This design was run with modified .lib files in place of the original ASAP7 PDK's. Gate delays, capacitances and power were changed (see the excerpt below), so these are not the results of the original ASAP7. The PDK's .lef, .gds and wire RC files are unchanged.

File: src/rtl/cpu_sequencer.sv
// rtl/cpu_sequencer.sv - FETCH/EXEC1/EXEC2 instruction-cycle sequencer with instruction register
// Optional build macro: PIPE_FETCH_EN (overlaps the next fetch with the last execute cycle).
module cpu_sequencer #(
  parameter int         DATA_W  = 16,
  parameter logic [3:0] OPC_STP = 4'b0111,
  parameter int         CNT_W   = 16
) (
  input  logic              clk,
  input  logic              reset,
  input  logic              EXTRA,
  input  logic [DATA_W-1:0] RAM_Q,
  input  logic              resume,
  input  logic              step_mode,
  input  logic              step,
  input  logic              can_pipeline,
  output logic              FETCH,
  output logic              EXEC1,
  output logic              EXEC2,
  output logic [3:0]        IR,
  output logic [DATA_W-5:0] N,
  output logic              HALTED,
  output logic              WAITING,
  output logic [CNT_W-1:0]  instr_count
);

  // One-hot encoding so every state flag output is a register bit.
  typedef enum logic [4:0] {
    S_FETCH    = 5'b00001,
    S_EXEC1    = 5'b00010,
    S_EXEC2    = 5'b00100,
    S_HALT     = 5'b01000,
    S_STEPWAIT = 5'b10000
  } state_e;

  state_e              state_q, state_d;
  logic                first_q;
  logic [3:0]          ir_q, ir_d;
  logic [DATA_W-5:0]   n_q, n_d;
  logic [CNT_W-1:0]    cnt_q, cnt_d;
  logic                capture;
  logic                cnt_inc;
  logic                last_exec;
  logic                pipe_ok;

  // Overlapped fetch is allowed only when free-running; otherwise the input is inert.
`ifdef PIPE_FETCH_EN
  assign pipe_ok = can_pipeline & ~step_mode;
`else
  assign pipe_ok = can_pipeline & 1'b0;
`endif

  // State register plus the first-clock marker used to sample step_mode at reset release.
  always_ff @(posedge clk or posedge reset) begin
    if (reset) begin
      state_q <= S_FETCH;
      first_q <= 1'b1;
      ir_q    <= '0;
      n_q     <= '0;
      cnt_q   <= '0;
    end else begin
      state_q <= state_d;
      first_q <= 1'b0;
      ir_q    <= ir_d;
      n_q     <= n_d;
      cnt_q   <= cnt_d;
    end
  end

  // Next-state, instruction capture and retire-count logic.
  always_comb begin
    state_d   = state_q;
    ir_d      = ir_q;
    n_d       = n_q;
    cnt_d     = cnt_q;
    capture   = 1'b0;
    cnt_inc   = 1'b0;
    last_exec = 1'b0;

    case (state_q)
      S_FETCH: begin
        // Coming out of reset in step mode we park before the first fetch.
        if (first_q && step_mode) begin
          state_d = S_STEPWAIT;
        end else begin
          capture = 1'b1;
          state_d = S_EXEC1;
        end
      end
      S_EXEC1: begin
        if (ir_q == OPC_STP) begin
          cnt_inc = 1'b1;
          state_d = S_HALT;
        end else if (EXTRA) begin
          state_d = S_EXEC2;
        end else begin
          last_exec = 1'b1;
        end
      end
      S_EXEC2: begin
        last_exec = 1'b1;
      end
      S_HALT: begin
        if (resume) begin
          state_d = step_mode ? S_STEPWAIT : S_FETCH;
        end
      end
      S_STEPWAIT: begin
        if (step || !step_mode) begin
          state_d = S_FETCH;
        end
      end
      default: begin
        state_d = S_FETCH;
      end
    endcase

    // Final execute cycle: the instruction retires and the next one is chosen.
    if (last_exec) begin
      cnt_inc = 1'b1;
      if (pipe_ok) begin
        capture = 1'b1;
        state_d = S_EXEC1;
      end else begin
        state_d = step_mode ? S_STEPWAIT : S_FETCH;
      end
    end

    if (capture) begin
      ir_d = RAM_Q[DATA_W-1:DATA_W-4];
      n_d  = RAM_Q[DATA_W-5:0];
    end

    // Retire counter saturates instead of wrapping.
    if (cnt_inc && (cnt_q != {CNT_W{1'b1}})) begin
      cnt_d = cnt_q + {{(CNT_W-1){1'b0}}, 1'b1};
    end
  end

  assign FETCH       = state_q[0];
  assign EXEC1       = state_q[1];
  assign EXEC2       = state_q[2];
  assign HALTED      = state_q[3];
  assign WAITING     = state_q[4];
  assign IR          = ir_q;
  assign N           = n_q;
  assign instr_count = cnt_q;

endmodule

File: config.mk
export PLATFORM = asap7
export DESIGN_NAME = cpu_sequencer
export DESIGN_NICKNAME = d
export VERILOG_FILES = /design/src/rtl/cpu_sequencer.sv
export SDC_FILE = /design/constraint.sdc
export NUM_CORES = 1
export LEC_CHECK = 0
export BUFFER_PORTS_ARGS = -buffer_cell BUFx2_ASAP7_75t_R
export CORE_ASPECT_RATIO = 0.5
export CORE_MARGIN = 0.75
export CORE_UTILIZATION = 50
export CORNER = TC
export DETAILED_ROUTE_END_ITERATION = 10
export MAX_ROUTING_LAYER = M5
export PLACE_DENSITY = 0.77
export SETUP_SLACK_MARGIN = 10.0
export SLEW_MARGIN = 25
export SYNTH_ARGS = -nofsm -noshare
export SYNTH_HDL_FRONTEND = slang
export SYNTH_SLANG_ARGS = --single-unit
export TC_NLDM_LIB_FILES = /design/modified/asap7sc7p5t_AO_RVT_TT_nldm_211120.lib /design/modified/asap7sc7p5t_INVBUF_RVT_TT_nldm_220122.lib /design/modified/asap7sc7p5t_OA_RVT_TT_nldm_211120.lib /design/modified/asap7sc7p5t_SIMPLE_RVT_TT_nldm_211120.lib /design/modified/asap7sc7p5t_SEQ_RVT_TT_nldm_220123.lib
File: constraint.sdc
# times in ps, capacitances in fF
create_clock -name clk -period 565 [get_ports clk]
set_input_delay 0 -clock clk [delete_from_list [all_inputs] [get_ports clk]]
set_output_delay 0 -clock clk [all_outputs]
set_load 1 [all_outputs]
File: asap7_excerpts/config.mk
# From asap7/config.mk (excerpt)
# A value set with ?= is a default, which the design's own settings replace.
export DONT_USE_CELLS          = *x1p*_ASAP7* *xp*_ASAP7*
export DONT_USE_CELLS          += SDF* ICG*
export IO_PLACER_H             ?= M4
export IO_PLACER_V             ?= M5
export PLACE_DENSITY ?= 0.60
export MIN_ROUTING_LAYER       ?= M2
export MIN_CLK_ROUTING_LAYER   ?= M4
export MAX_ROUTING_LAYER       ?= M7
File: asap7_excerpts/tech.lef
# From asap7/lef/asap7_tech_1x_201209.lef (excerpt)
LAYER M2
  TYPE ROUTING ;
  DIRECTION HORIZONTAL ;
  WIDTH 0.018 ;
  PITCH 0.045 0.036 ;
END M2
LAYER M3
  TYPE ROUTING ;
  DIRECTION VERTICAL ;
  PITCH 0.036 ;
  WIDTH 0.018 ;
END M3
LAYER M4
  TYPE ROUTING ;
  DIRECTION HORIZONTAL ;
  PITCH 0.048 ;
  WIDTH 0.024 ;
END M4
LAYER M5
  TYPE ROUTING ;
  DIRECTION VERTICAL ;
  PITCH 0.048 ;
  WIDTH 0.024 ;
END M5
LAYER M6
  TYPE ROUTING ;
  DIRECTION HORIZONTAL ;
  PITCH 0.064 ;
  WIDTH 0.032 ;
END M6
LAYER M7
  TYPE ROUTING ;
  DIRECTION VERTICAL ;
  PITCH 0.064 ;
  WIDTH 0.032 ;
  TYPE ROUTING ;
  DIRECTION VERTICAL ;
END M7
# From asap7/lef/asap7sc7p5t_28_R_1x_220121a.lef (excerpt)
SITE asap7sc7p5t
  CLASS CORE ;
  SIZE 0.054 BY 0.270 ;
END asap7sc7p5t
File: asap7_excerpts/setRC.tcl
# From asap7/setRC.tcl (excerpt)
# Resistance in kohm and capacitance in fF, per um of wire. Final timing uses extracted values instead.
set_layer_rc -layer M2 -resistance 4.62311E-02 -capacitance 1.84542E-01
set_layer_rc -layer M3 -resistance 3.63251E-02 -capacitance 1.53955E-01
set_layer_rc -layer M4 -resistance 2.03083E-02 -capacitance 1.89434E-01
set_layer_rc -layer M5 -resistance 1.93005E-02 -capacitance 1.71593E-01
set_layer_rc -layer M6 -resistance 1.18619E-02 -capacitance 1.76146E-01
set_layer_rc -layer M7 -resistance 1.25311E-02 -capacitance 1.47030E-01
set_wire_rc -signal -resistance 3.23151E-02 -capacitance 1.73323E-01
set_wire_rc -clock -resistance 5.13971E-02 -capacitance 1.44549E-01
File: asap7_excerpts/modified/cells.lib
/* modified .lib (not the original values) */
/* An excerpt, not the whole library; the values are the modified ones that the flow read. It holds,
   for a selection of cell families, the type with the most instances after synthesis of the first
   run. Some cells of the worst setup path after synthesis of the first run are included. Some of
   that path's arcs have their delay table, with only the index points near the path's slews and
   loads. Where several tables fit an arc's edges, the slowest sets its delay; tables that set no
   delay on this path are left out. Further tables are examples, with their first few index points
   only. All files have the units and conditions of the first. Everything else is left out. */
/* /design/modified/asap7sc7p5t_AO_RVT_TT_nldm_211120.lib (modified) */
library (asap7sc7p5t_AO_RVT_TT_nldm_211120) {
  delay_model : table_lookup;
  capacitive_load_unit (1,ff);
  leakage_power_unit : "1pW";
  time_unit : "1ps";
  voltage_unit : "1V";
  input_threshold_pct_fall : 50;
  input_threshold_pct_rise : 50;
  nom_voltage : 0.7;
  output_threshold_pct_fall : 50;
  output_threshold_pct_rise : 50;
  slew_lower_threshold_pct_fall : 10;
  slew_lower_threshold_pct_rise : 10;
  slew_upper_threshold_pct_fall : 90;
  slew_upper_threshold_pct_rise : 90;
  lu_table_template (delay_template_7x7_x1) {
    variable_1 : input_net_transition;
    variable_2 : total_output_net_capacitance;
  }
  cell (AO21x1_ASAP7_75t_R) {
    area : 0.08748;
    leakage_power () {
      value : 192.919;
    }
    pin (Y) {
      direction : output;
      function : "(A1 * A2) + (B)";
      timing () {
        related_pin : "A1";
        timing_sense : positive_unate;
        timing_type : combinational;
        cell_rise (delay_template_7x7_x1) {
          index_1 ("5, 10");
          index_2 ("0.72, 1.44");
          values ( \
            "13.4628, 16.1052", \
            "14.3574, 16.9985" \
          );
        }
      }
    }
    pin (A1) {
      direction : input;
      capacitance : 0.483742;
    }
    pin (A2) {
      direction : input;
      capacitance : 0.495917;
    }
    pin (B) {
      direction : input;
      capacitance : 0.496541;
    }
  }
}
/* /design/modified/asap7sc7p5t_INVBUF_RVT_TT_nldm_220122.lib (modified) */
library (asap7sc7p5t_INVBUF_RVT_TT_nldm_211120) {
  lu_table_template (delay_template_7x7_x1) {
    variable_1 : input_net_transition;
    variable_2 : total_output_net_capacitance;
  }
  power_lut_template (power_template_7x7_x1) {
    variable_1 : input_transition_time;
    variable_2 : total_output_net_capacitance;
  }
  cell (BUFx3_ASAP7_75t_R) {
    area : 0.08748;
    leakage_power () {
      value : 448.153;
    }
    pin (Y) {
      direction : output;
      function : "A";
      timing () {
        related_pin : "A";
        timing_sense : positive_unate;
        timing_type : combinational;
        cell_rise (delay_template_7x7_x1) {
          index_1 ("20, 40, 80");
          index_2 ("5.76, 11.52, 23.04");
          values ( \
            "30.4659, 39.2802, 56.645", \
            "36.5323, 45.4576, 62.8039", \
            "44.7007, 53.6329, 71.0115" \
          );
        }
      }
    }
    pin (A) {
      direction : input;
      capacitance : 0.698845;
    }
  }
  cell (INVx1_ASAP7_75t_R) {
    area : 0.04374;
    leakage_power () {
      value : 64.9717;
    }
    pin (Y) {
      direction : output;
      function : "!A";
      timing () {
        related_pin : "A";
        timing_sense : negative_unate;
        timing_type : combinational;
        cell_rise (delay_template_7x7_x1) {
          index_1 ("5, 10, 20");
          index_2 ("0.72, 1.44, 2.88");
          values ( \
            "6.76901, 9.64443, 15.264", \
            "8.52537, 11.3836, 16.9666", \
            "11.3613, 14.9632, 20.7413" \
          );
        }
      }
      internal_power () {
        related_pin : "A";
        rise_power (power_template_7x7_x1) {
          index_1 ("5, 10");
          index_2 ("0.72, 1.44, 2.88");
          values ( \
            "0.130086, 0.13349, 0.135789", \
            "0.124374, 0.127585, 0.128568" \
          );
        }
      }
    }
    pin (A) {
      direction : input;
      capacitance : 0.52074;
    }
  }
}
/* /design/modified/asap7sc7p5t_OA_RVT_TT_nldm_211120.lib (modified) */
library (asap7sc7p5t_OA_RVT_TT_nldm_211120) {
  lu_table_template (delay_template_7x7_x1) {
    variable_1 : input_net_transition;
    variable_2 : total_output_net_capacitance;
  }
  power_lut_template (power_template_7x7_x1) {
    variable_1 : input_transition_time;
    variable_2 : total_output_net_capacitance;
  }
  cell (OA21x2_ASAP7_75t_R) {
    area : 0.10206;
    leakage_power () {
      value : 341.418;
    }
    pin (Y) {
      direction : output;
      function : "(A1 * B) + (A2 * B)";
      timing () {
        related_pin : "A1";
        timing_sense : positive_unate;
        timing_type : combinational;
        cell_rise (delay_template_7x7_x1) {
          index_1 ("5, 10, 20");
          index_2 ("1.44, 2.88");
          values ( \
            "18.9314, 22.2414", \
            "20.2964, 23.6042", \
            "23.2675, 26.5251" \
          );
        }
      }
      internal_power () {
        related_pin : "B";
        when : "(!A1 * A2)";
        rise_power (power_template_7x7_x1) {
          index_1 ("5, 10, 20");
          index_2 ("1.44, 2.88");
          values ( \
            "0.188795, 0.197919", \
            "0.18477, 0.193619", \
            "0.180222, 0.184318" \
          );
        }
      }
    }
    pin (A1) {
      direction : input;
      capacitance : 0.576871;
    }
    pin (A2) {
      direction : input;
      capacitance : 0.608287;
    }
    pin (B) {
      direction : input;
      capacitance : 0.59556;
    }
  }
}
/* /design/modified/asap7sc7p5t_SIMPLE_RVT_TT_nldm_211120.lib (modified) */
library (asap7sc7p5t_SIMPLE_RVT_TT_nldm_211120) {
  lu_table_template (delay_template_7x7_x1) {
    variable_1 : input_net_transition;
    variable_2 : total_output_net_capacitance;
  }
  cell (AND5x1_ASAP7_75t_R) {
    area : 0.11664;
    leakage_power () {
      value : 167.809;
    }
    pin (Y) {
      direction : output;
      function : "(A * B * C * D * E)";
      timing () {
        related_pin : "A";
        timing_sense : positive_unate;
        timing_type : combinational;
        cell_rise (delay_template_7x7_x1) {
          index_1 ("5, 10, 20");
          index_2 ("5.76, 11.52, 23.04");
          values ( \
            "56.1653, 80.1681, 126.75", \
            "57.2974, 81.2859, 127.909", \
            "59.6512, 83.6738, 130.263" \
          );
        }
      }
    }
    pin (A) {
      direction : input;
      capacitance : 0.520609;
    }
    pin (B) {
      direction : input;
      capacitance : 0.472339;
    }
    pin (C) {
      direction : input;
      capacitance : 0.471401;
    }
    pin (D) {
      direction : input;
      capacitance : 0.472855;
    }
    pin (E) {
      direction : input;
      capacitance : 0.510074;
    }
  }
  cell (NAND2x1_ASAP7_75t_R) {
    area : 0.08748;
    leakage_power () {
      value : 186.12;
    }
    pin (Y) {
      direction : output;
      function : "(!A) + (!B)";
      timing () {
        related_pin : "A";
        timing_sense : negative_unate;
        timing_type : combinational;
        cell_rise (delay_template_7x7_x1) {
          index_1 ("5, 10");
          index_2 ("0.72, 1.44, 2.88");
          values ( \
            "7.1602, 9.2055, 13.1947", \
            "8.34382, 10.4563, 14.4322" \
          );
        }
      }
    }
    pin (A) {
      direction : input;
      capacitance : 0.831754;
    }
    pin (B) {
      direction : input;
      capacitance : 0.831878;
    }
  }
  cell (NOR2x1_ASAP7_75t_R) {
    area : 0.08748;
    leakage_power () {
      value : 187.924;
    }
    pin (Y) {
      direction : output;
      function : "(!A * !B)";
    }
    pin (A) {
      direction : input;
      capacitance : 0.901224;
    }
    pin (B) {
      direction : input;
      capacitance : 0.915462;
    }
  }
  cell (NOR3x1_ASAP7_75t_R) {
    area : 0.16038;
    pin (Y) {
      direction : output;
      function : "(!A * !B * !C)";
      timing () {
        related_pin : "C";
        timing_sense : negative_unate;
        timing_type : combinational;
        cell_rise (delay_template_7x7_x1) {
          index_1 ("20, 40");
          index_2 ("0.72, 1.44, 2.88");
          values ( \
            "13.585, 16.1751, 21.1255", \
            "16.205, 19.1347, 24.553" \
          );
        }
      }
    }
    pin (A) {
      direction : input;
      capacitance : 1.18426;
    }
    pin (B) {
      direction : input;
      capacitance : 1.15039;
    }
    pin (C) {
      direction : input;
      capacitance : 1.11168;
    }
  }
  cell (OR2x2_ASAP7_75t_R) {
    area : 0.08748;
    leakage_power () {
      value : 204.253;
    }
    pin (Y) {
      direction : output;
      function : "(A) + (B)";
    }
    pin (A) {
      direction : input;
      capacitance : 0.648598;
    }
    pin (B) {
      direction : input;
      capacitance : 0.666578;
    }
  }
  cell (OR3x1_ASAP7_75t_R) {
    area : 0.08748;
    pin (Y) {
      direction : output;
      function : "(A) + (B) + (C)";
      timing () {
        related_pin : "C";
        timing_sense : positive_unate;
        timing_type : combinational;
        cell_rise (delay_template_7x7_x1) {
          index_1 ("20, 40");
          index_2 ("0.72, 1.44, 2.88");
          values ( \
            "15.8972, 18.471, 23.3458", \
            "19.6253, 22.2332, 27.144" \
          );
        }
      }
    }
    pin (A) {
      direction : input;
      capacitance : 0.757132;
    }
    pin (B) {
      direction : input;
      capacitance : 0.707919;
    }
    pin (C) {
      direction : input;
      capacitance : 0.708285;
    }
  }
  cell (TIEHIx1_ASAP7_75t_R) {
    area : 0.04374;
    leakage_power () {
      value : 1.98164;
    }
    pin (H) {
      direction : output;
      function : "1";
    }
  }
  cell (XNOR2x1_ASAP7_75t_R) {
    area : 0.17496;
    leakage_power () {
      value : 362.463;
    }
    pin (Y) {
      direction : output;
      function : "(A * B) + (!A * !B)";
      timing () {
        related_pin : "B";
        timing_sense : positive_unate;
        timing_type : combinational;
        when : "A";
        cell_rise (delay_template_7x7_x1) {
          index_1 ("5, 10, 20");
          index_2 ("0.72, 1.44");
          values ( \
            "18.7848, 20.8021", \
            "19.8957, 21.9113", \
            "22.1439, 24.1118" \
          );
        }
      }
    }
    pin (A) {
      direction : input;
      capacitance : 1.58034;
    }
    pin (B) {
      direction : input;
      capacitance : 1.577;
    }
  }
}
/* /design/modified/asap7sc7p5t_SEQ_RVT_TT_nldm_220123.lib (modified) */
library (asap7sc7p5t_SEQ_RVT_TT_nldm_220123) {
  lu_table_template (delay_template_7x7) {
    variable_1 : input_net_transition;
    variable_2 : total_output_net_capacitance;
  }
  power_lut_template (passive_power_template_7x1) {
    variable_1 : input_transition_time;
  }
  cell (DFFASRHQNx1_ASAP7_75t_R) {
    area : 0.37908;
    leakage_power () {
      value : 378.007;
    }
    pin (QN) {
      direction : output;
      function : "IQN";
      timing () {
        related_pin : "CLK";
        timing_sense : non_unate;
        timing_type : rising_edge;
        cell_fall (delay_template_7x7) {
          index_1 ("5, 10, 20");
          index_2 ("2.88, 5.76");
          values ( \
            "49.7399, 59.6775", \
            "51.0196, 60.9571", \
            "53.5066, 63.4459" \
          );
        }
      }
    }
    pin (CLK) {
      direction : input;
      capacitance : 0.59714;
      internal_power () {
        when : "(!D * !RESETN * !SETN * !QN)";
        rise_power (passive_power_template_7x1) {
          index_1 ("5, 10");
          values ( \
            "0.275024, 0.272031" \
          );
        }
      }
    }
    pin (D) {
      direction : input;
      capacitance : 0.724566;
    }
    pin (RESETN) {
      direction : input;
      capacitance : 0.954329;
    }
    pin (SETN) {
      direction : input;
      capacitance : 1.39249;
    }
    ff (IQN,IQNN) {
      clear : "!SETN";
      clocked_on : "CLK";
      next_state : "!D";
      preset : "!RESETN";
    }
  }
}
The following results are with the modified .lib, not the original.
Use of the excerpt's cells after synthesis of the first run
{ "synth_cell_usage": {"columns": ["cell_type", "count", "total_area_um2"], "rows": [
  ["DFFASRHQNx1", 38, 14.405],
  ["INVx1", 38, 1.662],
  ["OR2x2", 19, 1.662],
  ["OA21x2", 17, 1.735],
  ["OR3x1", 14, 1.225],
  ["XNOR2x1", 8, 1.400],
  ["AND5x1", 3, 0.350],
  ["AO21x1", 3, 0.262],
  ["BUFx3", 3, 0.262],
  ["NAND2x1", 3, 0.262],
  ["NOR2x1", 3, 0.262],
  ["NOR3x1", 2, 0.321],
  ["TIEHIx1", 1, 0.044],
  ["other types (18)", 39, 4.520],
  ["total", 191, 28.373]
]} }

Worst setup path after synthesis of the first run, arc by arc
No wires, ideal clock.
{ "synth_path_start": {"kind": "reg2reg", "launch_clock_arrival_ps": 0.0} }
{ "synth_path_arcs": {"columns": ["cell_type", "pins", "edges", "in_slew_ps", "load_fF", "arc_delay_ps", "out_arrival_ps"], "rows": [
  ["DFFASRHQNx1", "CLK -> QN", "rise -> fall", 0.0, 4.75, 54.9, 54.9],
  ["OR4x2", "A -> Y", "fall -> fall", 37.0, 4.18, 46.9, 101.8],
  ["OR3x1", "B -> Y", "fall -> fall", 22.5, 3.90, 37.1, 138.9],
  ["NOR3x1", "C -> Y", "fall -> rise", 27.1, 1.33, 16.8, 155.7],
  ["BUFx3", "A -> Y", "rise -> rise", 21.0, 7.29, 33.1, 188.8],
  ["OR3x1", "C -> Y", "rise -> rise", 28.8, 2.10, 22.4, 211.2],
  ["XNOR2x1", "B -> Y", "rise -> rise", 18.2, 0.72, 21.7, 232.9]
]} }
{ "synth_capture": {"t_arrival_ps": 232.9, "required_time_ps": 545.9, "slack_ps": 313.0} }

The following results are with the modified .lib, not the original.
==> results.py, run 1 <==
metrics = {
    "timing": {
        "drv_slew": 0,
        "max_freq_ghz": 3.66,
        "tightest_slew_ps": 202,
        "final.setup.tns_ps": 0,
        "fin_crit_sh": 0.483,
        "hold_viol": 0,
        "layout_min_cycle_time_ps": 273,
        "skew_ps": 3.80,
        "rsz0062_at_grt": "no",
        "max-slew-margin-rel": 0.370,
        "setup_viol": 0,
    },
    "worst_setup_path": {
        "cp_top_family": "simple AND/OR/NAND/NOR gates",
        "crit_path_start_kind": "flop",
        "slowest_stage": "DFFASRHQNx1",
        "cp-end-kind": "flop",
        "crit_path_max_fanout": 11,
        "worstPathCellList": "OR4x2 > OR3x1 > NOR3x1 > OR5x1 > XNOR2x1",
        "r2r_cells": 5,
        "cpPeakStageDelay_ps": 64,
        "worstPathRequired_ps": 616,
        "arrival_ps": 324,
        "critical_path_depth": 5,
        "worstSetupPathType": "reg -> reg",
        "worst-path-buf-inv": 0,
    },
    "clock_tree": {
        "cts.sinks": 38,
        "cts_buffer_depth": 2,
        "cts_setup_buffers": 0,
        "htree_num_levels": 2,
        "root_buffer": "BUFx4",
        "cts_tree": "built",
        "cts_buffers": 5,
        "cts_hold_buf": 38,
        "cts.clk_slew.worst_paths_ps": 29,
        "cts_resized": 0,
        "clk_latency_ps": 65,
    },
    "hold_path": {
        "hold_depth": 5,
        "hold_class": "in -> reg",
    },
    "routing": {
        "routedWlPerCell_um": 1.39,
        "first_iter_violations": 32,
        "drc": 0,
        "final_antenna_net_count": 0,
        "wirelength_um": 506,
        "drtPass1Iterations": 4,
        "viasPerCell": 5.83,
        "vias": 2121,
    },
    "power_and_ir_drop": {
        "p_leak_nw": 46.8,
        "ir_worst_vdd_v": 0.00430,
        "fin_total_pwr_mw": 0.416,
        "power_density_nw_per_um2": 10900,
    },
    "flow_run": {
        "drv_cap": 0,
    },
    "synth": {
        "synth_cells": 191,
        "synthAdderAreaFrac": 0,
        "ys_top_cells_by_area": "DFFASRHQNx1 (51%), OA21x2 (6.1%), INVx1 (5.9%)",
        "ys_types": 31,
        "synth_compound_area_frac": 0.0976,
        "syn_avg_cell_area_um2": 0.149,
        "synth.ff_latch_count": 38,
        "seq_area_frac_synth": 0.508,
        "yosysTopAreaCell": "DFFASRHQNx1",
        "ys_warn_count": 1,
        "syn_area_um2": 28.4,
        "synth_comb_area_leader": "simple AND/OR/NAND/NOR gates",
        "synth-simple-area-share": 0.222,
        "synth.top_cell.area_share": 0.508,
        "synthXorXnorAreaFrac": 0.0776,
    },
    "global_routing": {
        "grt_start_max_net_pins": 39,
        "grt_pass1_wl_um": 872,
        "grt_pass1_vias": 2157,
        "gr-usage-all-layers": 0.109,
        "overflow": 0,
    },
    "floorplan": {
        "die_y_um": 6.83,
        "dieArea_um2": 83.0,
        "ios": 60,
        "core_region_area_um2": 54.6,
        "fp-row-count": 19,
        "start_util": 0.520,
        "die_w_um": 12.2,
    },
    "final_layout": {
        "antenna_cells": 0,
        "layout_commonest_cell": "BUFx2",
        "drive_gt1_frac": 0.488,
        "fin_nets": 348,
        "fillCellCount": 306,
        "area_growth_pct": 35.0,
        "final_cell_mix": "BUFx2 (96), DFFASRHQNx1 (38), TIEHIx1 (38)",
    },
    "placed_design": {
        "port_buffers": 58,
        "globalplace.congestion": 0.542,
        "dpl.hpwl_um": 364,
    },
    "status": {
        "outcome": "finished clean",
    },
}
## path summary, 6_finish.rpt
| path | from | endpoint | slack (ps) |
|---|---|---|---|
| min in group asynchronous | reset | N[1]$_DFFE_PP0P_ | 10 |
| max in group asynchronous | reset | first_q$_DFF_PP1_ | 481 |
| hold / removal | resume | state_q[3]$_DFFE_PP0P_ | 6 |
| hold reg to reg | instr_count[15]$_DFFE_PP0P_ | instr_count[15]$_DFFE_PP0P_ | 45 |
| setup / recovery | instr_count[0]$_DFFE_PP0P_ | instr_count[3]$_DFFE_PP0P_ | 292 |
| setup reg to reg | instr_count[0]$_DFFE_PP0P_ | instr_count[3]$_DFFE_PP0P_ | 292 |
## report_power, final
group | internal, mW | switching, mW
sequential | 0.129 | 0.0233
clock | 0.0307 | 0.0302
combinational | 0.110 | 0.0928
## cell type report
type,count,area [um^2],share of cell area
flip-flops and latches,38,14.4,0.376
multi-input cells,102,11.3,0.294
repair buffers,96,7.00,0.183
inverters,43,2.00,0.0522
tie cells,39,1.71,0.0445
well taps,38,1.11,0.0289
clock buffers,7,0.729,0.0190
clock inverters,1,0.0875,0.00228
## state kept, by name (all words and copies together), names as in the netlist
signal	count
first_q	1
N	12
IR	4
state_q	5
instr_count	16
## synthesized netlist by cell type
cell type	number
NOR3x1	2
INVx2	4
TIELOx1	1
OR5x2	1
XNOR2x1	8
AOI221x1	1
OR3x1	14
OR4x1	7
INVx1	38
BUFx2	1
DFFASRHQNx1	38
OA211x2	1
AND5x1	3
INVx4	1
OR2x2	19
NAND2x1	3
AND4x1	2
NOR2x1	3
XNOR2x2	5
OAI21x1	2
AO21x1	3
AND3x1	1
BUFx3	3
NAND3x1	2
OR5x1	2
AND2x2	2
TIEHIx1	1
OA31x2	1
OR4x2	3
BUFx6f	2
OA21x2	17
## tightest hold or removal path: stages
cell and delay, ps:
BUFx2 15, BUFx2 19, NOR2x1 8, AND5x1 28, AO21x1 16
## routing by layer
| layer | share of wire | routed length (um) | global-route usage |
|---|---|---|---|
| M5 | 0.065 | 33 | 0.0350 |
| M2 | 0.36 | 183 | 0.167 |
| M6 | 0 | 0 | - |
| M4 | 0.079 | 40 | 0.0306 |
| M7 | 0 | 0 | - |
| M3 | 0.49 | 249 | 0.178 |
## through the flow
step                 util  area [um^2]  setup WS (ps)  std cells  hold WS (ps)
detailed placement  0.636         34.7            294        318          25.2
finish              0.702         38.3            292        364          6.42
global placement    0.636         34.7            297        318          25.1
global route        0.702         38.3            284        364          6.15
CTS                 0.702         38.3            294        364          5.45
floorplan               -         30.0            313        228          2.09
## cell families after synthesis
logic type,after synthesis
buf+inv,49
compound gates,25
simple gates,64
flops,38
other cells,2
xor+xnor,13
(Power assumes the default switching activity.)
==> run 2: changes to the inputs <==
==> constraint.sdc (replaced) <==
# times in ps, capacitances in fF
create_clock -name clk -period 270 [get_ports clk]
set_input_delay 0 -clock clk [delete_from_list [all_inputs] [get_ports clk]]
set_output_delay 0 -clock clk [all_outputs]
set_load 1 [all_outputs]
The following results are with the modified .lib, not the original.
==> run 2 against run 1 <==
Count of clock-buffer cells in the layout did not move. Clock skew barely moved. Highest routed layer unchanged. Global-route usage rose by 0.13 points.
==> results.py, run 2 (synthesis results as in run 1) <==
metrics = {
    "power_and_ir_drop": {
        "power_density_nw_per_um2": 22800,
        "clkPwrFrac": 0.144,
        "p_int_mw": 0.580,
        "p_sw_mw": 0.310,
        "p_leak_nw": 49.0,
        "ir_worst_vdd_v": 0.0100,
        "fin_total_pwr_mw": 0.890,
        "p_comb_frac": 0.502,
        "switching_share": 0.348,
        "pwr-share-seq": 0.354,
    },
    "worst_setup_path": {
        "arrival_ps": 307,
        "crit_end": "instr_count[5]$_DFFE_PP0P_",
        "crit_path_max_fanout": 17,
        "r2r-end": "instr_count[5]$_DFFE_PP0P_",
        "slowest_stage": "DFFASRHQNx1",
        "crit-reg2reg-launch": "state_q[3]$_DFFE_PP0P_",
        "cp-end-kind": "flop",
        "worstSetupPathType": "reg -> reg",
        "crit_start": "state_q[3]$_DFFE_PP0P_",
        "r2r_slack_ps": 16,
        "worstPathRequired_ps": 322,
        "r2r_cells": 5,
        "worstPathCellList": "INVx4 > OR5x1 > OA21x2 > OR4x2 > XNOR2x2",
        "cpPeakStageDelay_ps": 63,
        "crit_path_start_kind": "flop",
    },
    "hold_path": {
        "hold_class": "in -> reg",
    },
    "final_layout": {
        "layout_commonest_cell": "BUFx2",
        "fin_nets": 354,
        "largest_reg_flops": 16,
        "area_growth_pct": 37.5,
        "final_cell_mix": "BUFx2 (97), DFFASRHQNx1 (38), TIEHIx1 (38)",
        "antenna_cells": 0,
        "drive_gt1_frac": 0.500,
    },
    "clock_tree": {
        "cts_buffers": 5,
        "clk_latency_ps": 65,
        "cts_tree": "built",
        "htree_num_levels": 2,
        "cts.clk_slew.worst_paths_ps": 28,
        "cts_buffer_depth": 2,
        "root_buffer": "BUFx4",
        "cts.sinks": 38,
    },
    "status": {
        "outcome": "finished clean",
    },
    "timing": {
        "setup_viol": 0,
        "max_freq_ghz": 3.93,
        "drv_slew": 0,
        "final.setup.tns_ps": 0,
        "tightest_slew_ps": 124,
        "rsz0062_at_grt": "yes",
        "max-slew-margin-rel": 0.614,
        "layout_min_cycle_time_ps": 254,
        "hold_viol": 0,
        "skew_ps": 3.81,
        "fin_crit_sh": 0.942,
    },
    "floorplan": {
        "die_y_um": 6.83,
        "ios": 60,
        "start_util": 0.520,
        "fp-row-count": 19,
        "core_region_area_um2": 54.6,
        "dieArea_um2": 83.0,
        "die_w_um": 12.2,
    },
    "routing": {
        "viasPerCell": 5.75,
        "wirelength_um": 518,
        "first_iter_violations": 44,
        "final_antenna_net_count": 0,
        "top_layer": "M5",
        "wirelength_m2_um": 184,
        "dr_wl_m4_um": 35,
        "m3_length_um": 267,
        "drtPass1Iterations": 2,
        "drc": 0,
        "vias": 2128,
        "routedWlPerCell_um": 1.40,
    },
    "placed_design": {
        "globalplace.congestion": 0.532,
        "port_buffers": 58,
        "dpl.hpwl_um": 382,
    },
    "global_routing": {
        "gr-usage-all-layers": 0.110,
        "grt_pass1_vias": 2143,
        "grt_pass1_wl_um": 892,
        "overflow": 0,
        "grt_start_max_net_pins": 24,
    },
    "flow_run": {
        "drv_cap": 0,
    },
}
==> run 2: cell count changes in the layout (fill, tap and decap cells not counted), sizes merged <==
cell	before	now
BUF	103	109
==> run 2: timing repair <==
action,CTS,global route
setup buffers,0,1
hold endpoints to repair,42,0
hold buffers,39,0
endpoints found under the setup margin,0,3
gates resized for setup,0,1
==> run 2: worst max-delay path, delay by kind of cell, from the launching register on <==
family	cells	cell delay (ps)
xor gates and xnor gates	1	28
and+or+nand+nor	2	93
DFF	1	63
buffers and inverters	1	12
AOI/OAI and AO/OA	1	41
==> run 2: power groups by stage <==
| stage | Clock (mW) | Combinational [mW] | Sequential, mW |
|---|---|---|---|
| 2_1_floorplan | 0 | 0.309 | 0.318 |
| 5_1_grt | 0.135 | 0.470 | 0.321 |
| 6_report | 0.128 | 0.447 | 0.315 |
| 3_3_place_gp | 0 | 0.422 | 0.320 |
| 3_5_place_dp | 0 | 0.427 | 0.321 |
| 4_1_cts | 0.130 | 0.446 | 0.315 |
==> run 2: area by class of cell <==
class,count,area (um^2)
Clock buffer,7,0.729
Inverter,43,2.00
Sequential cell,38,14.4
Clock inverter,1,0.0875
Tie cell,39,1.71
Tap cell,38,1.11
Multi-Input combinational cell,102,11.4
Timing Repair Buffer,102,7.57
Fill cell,265,15.6
==> run 2: worst min-delay path by stage <==
| stage | startpoint | end | slack (ps) | cells after the start |
|---|---|---|---|---|
| after floorplan | step_mode | state_q[0]$_DFFE_PP1P_ | 2 | 1 |
| after CTS | resume | state_q[3]$_DFFE_PP0P_ | 7 | 5 |
| after detailed placement | step_mode | state_q[0]$_DFFE_PP1P_ | 26 | 2 |
| after global placement | step_mode | state_q[0]$_DFFE_PP1P_ | 25 | 2 |
| final | resume | state_q[3]$_DFFE_PP0P_ | 8 | 5 |
| after global routing | RAM_Q[10] | N[10]$_DFFE_PP0P_ | 6 | 5 |
==> run 2: routing by layer <==
metal  up-vias  track usage
M3         111        0.185
M2        1130        0.169
M5           0       0.0322
M6           0            -
M7           -            -
M1         840            -
M4          47       0.0268
==> run 2: metrics by stage <==
step	setup slack, ps	instances	area [um^2]	utilization	hold slack (ps)
finish	15.7	370	39.0	0.715	7.52
global route	9.96	370	39.0	0.715	6.32
CTS	17.3	369	38.8	0.711	7.06
detailed placement	19.9	322	35.1	0.644	25.5
global placement	23.6	322	35.1	0.644	25.3
floorplan	18.0	228	30.0	-	2.09
==> run 3: changes to the inputs <==
--- a/config.mk
+++ b/config.mk
@@ -6,11 +6,11 @@
 export NUM_CORES = 1
 export LEC_CHECK = 0
 export BUFFER_PORTS_ARGS = -buffer_cell BUFx2_ASAP7_75t_R
-export CORE_ASPECT_RATIO = 0.5
 export CORE_MARGIN = 0.75
 export CORE_UTILIZATION = 50
 export CORNER = TC
 export DETAILED_ROUTE_END_ITERATION = 10
+export GPL_TIMING_DRIVEN = 0
 export MAX_ROUTING_LAYER = M5
 export PLACE_DENSITY = 0.77
 export SETUP_SLACK_MARGIN = 10.0
==> constraint.sdc (replaced) <==
# times in ps, capacitances in fF
create_clock -name clk -period 270 [get_ports clk]
set_input_delay 13.5 -clock clk [delete_from_list [all_inputs] [get_ports clk]]
set_output_delay 13.5 -clock clk [all_outputs]
set_load 1 [all_outputs]
The following results are with the modified .lib, not the original.
==> run 3 against run 2 <==
Routed wire length increased by 6.2%. Combinational power increased by 8.5%. Fmax decreased by 0.29%. Largest cell class unchanged. Largest power group unchanged. Highest routed layer unchanged.
==> results.py, run 3 (synthesis results as in run 1) <==
metrics = {
    "status": {
        "outcome": "finished clean",
    },
    "global_routing": {
        "overflow": 0,
        "grt_pass1_vias": 2151,
        "grt_pass1_wl_um": 923,
        "gr-usage-all-layers": 0.117,
        "grt_busiest_layer": "M2",
        "m4_usage": 0.0303,
        "grt_use_m2": 0.206,
        "use_m3": 0.180,
        "grt_start_max_net_pins": 18,
    },
    "timing": {
        "rsz0062_at_grt": "no",
        "setup_viol": 0,
        "final.setup.tns_ps": 0,
        "worst_slack_ps": 14.9,
        "skew_ps": 8.10,
        "layout_min_cycle_time_ps": 255,
        "max_freq_ghz": 3.92,
        "tightest_slew_ps": 49.6,
        "hold_viol": 0,
        "drv_slew": 0,
        "fin_crit_sh": 0.945,
        "max-slew-margin-rel": 0.845,
    },
    "worst_setup_path": {
        "worst-path-buf-inv": 1,
        "worstSetupPathType": "reg -> reg",
        "worstPathCellList": "OR4x2 > OR3x2 > NOR3x1 > BUFx6f > OR3x1 > XNOR2x1",
        "crit_path_max_fanout": 10,
        "worstPathRequired_ps": 319,
        "slowest_stage": "DFFASRHQNx1",
        "crit_path_start_kind": "flop",
        "cp_top_family": "simple AND/OR/NAND/NOR gates",
        "cp-end-kind": "flop",
        "arrival_ps": 304,
        "cpPeakStageDelay_ps": 56,
    },
    "final_layout": {
        "final_cell_mix": "BUFx2 (104), DFFASRHQNx1 (38), TIEHIx1 (38)",
        "layout.core_utilization": 0.743,
        "drive_gt1_frac": 0.516,
        "postLayoutCellArea_um2": 40.7,
        "antenna_cells": 0,
        "layout_commonest_cell": "BUFx2",
        "largest_reg_flops": 16,
        "area_growth_pct": 43.4,
        "fillCellCount": 268,
        "fin_nets": 365,
    },
    "power_and_ir_drop": {
        "power_density_nw_per_um2": 22300,
        "ir_worst_vdd_v": 0.00514,
        "p_leak_nw": 54.3,
    },
    "routing": {
        "wirelength_um": 550,
        "viasPerCell": 5.70,
        "final_antenna_net_count": 0,
        "routedWlPerCell_um": 1.39,
        "drc": 0,
        "drtPass1Iterations": 4,
        "vias": 2264,
        "first_iter_violations": 18,
    },
    "clock_tree": {
        "htree_num_levels": 2,
        "cts.clk_slew.worst_paths_ps": 49,
        "cts_buffers": 5,
        "cts.sinks": 38,
        "cts_buffer_depth": 2,
        "cts_tree": "built",
        "root_buffer": "BUFx2",
        "clk_latency_ps": 66,
    },
    "floorplan": {
        "die_w_um": 9.03,
        "start_util": 0.519,
        "die_y_um": 9.03,
        "dieArea_um2": 81.6,
        "ios": 60,
        "core_region_area_um2": 54.7,
        "fp-row-count": 27,
    },
    "placed_design": {
        "port_buffers": 58,
        "post_dp_cell_area_um2": 36.2,
        "post-place-ws_ps": 4.74,
        "dpl.hpwl_um": 387,
        "globalplace.congestion": 0.624,
    },
    "hold_path": {
        "hold_class": "in -> reg",
    },
    "flow_run": {
        "drv_cap": 0,
    },
}
==> run 3: metal layers <==
layer	share of wire	routed length, um
M2	0.37	205
M3	0.49	267
M4	0.11	59
M5	0.031	17
M6	0	0
M7	0	0
==> run 3: timing repair <==
item,in CTS,in global routing
pin swaps,0,1
endpoints found under the hold margin,28,0
hold buffers,41,0
setup buffers,2,4
setup endpoints to repair,10,20
gates resized for setup,0,7
gates cloned,0,0
==> run 3: power breakdown <==
group / leakage, nW / switching [mW] / total, mW / internal, mW
sequential: 9.29 / 0.0455 / 0.314 / 0.269
clock: 1.44 / 0.0643 / 0.109 / 0.0446
combinational: 43.5 / 0.211 / 0.485 / 0.274
total: 54.3 / 0.321 / 0.908 / 0.587
==> run 3: path summary, 6_finish.rpt <==
| kind | from | endpoint | slack (ps) | cells past startpoint |
|---|---|---|---|---|
| max | instr_count[2]$_DFFE_PP0P_ | instr_count[1]$_DFFE_PP0P_ | 15 | 6 |
| max in group asynchronous | reset | first_q$_DFF_PP1_ | 154 | 7 |
| min | step_mode | state_q[4]$_DFFE_PP0P_ | 5 | 3 |
| min reg2reg | instr_count[15]$_DFFE_PP0P_ | instr_count[15]$_DFFE_PP0P_ | 45 | 1 |
| max reg2reg | instr_count[2]$_DFFE_PP0P_ | instr_count[1]$_DFFE_PP0P_ | 15 | 6 |
| min in group asynchronous | reset | instr_count[14]$_DFFE_PP0P_ | 12 | 5 |
==> run 3: layout make-up <==
class                      instances  area, um^2  area share
buffer                             6       0.846      0.0208
clock buffer                       7       0.583      0.0143
clock inverter                     1      0.0875     0.00215
inverter                          43        2.01      0.0495
multi-input combinational        102        11.3       0.277
sequential                        38        14.4       0.354
tap                               54        1.57      0.0387
tie                               39        1.71      0.0419
timing repair buffer             107        8.18       0.201
==> run 3: worst register-to-register path, stage delays in order (launching register included) <==
cell	delay, ps
DFFASRHQNx1	56
OR4x2	49
OR3x2	39
NOR3x1	19
BUFx6f	28
OR3x1	25
XNOR2x1	22
==> run 3: per-stage QoR <==
step	hold slack [ps]	total power, mW	std cells
3_5_place_dp	35.1	0.757	342
6_report	5.50	0.908	397
4_1_cts	2.84	0.889	393
2_1_floorplan	15.6	0.628	228
5_1_grt	0.744	0.941	397
3_3_place_gp	38.7	0.750	340
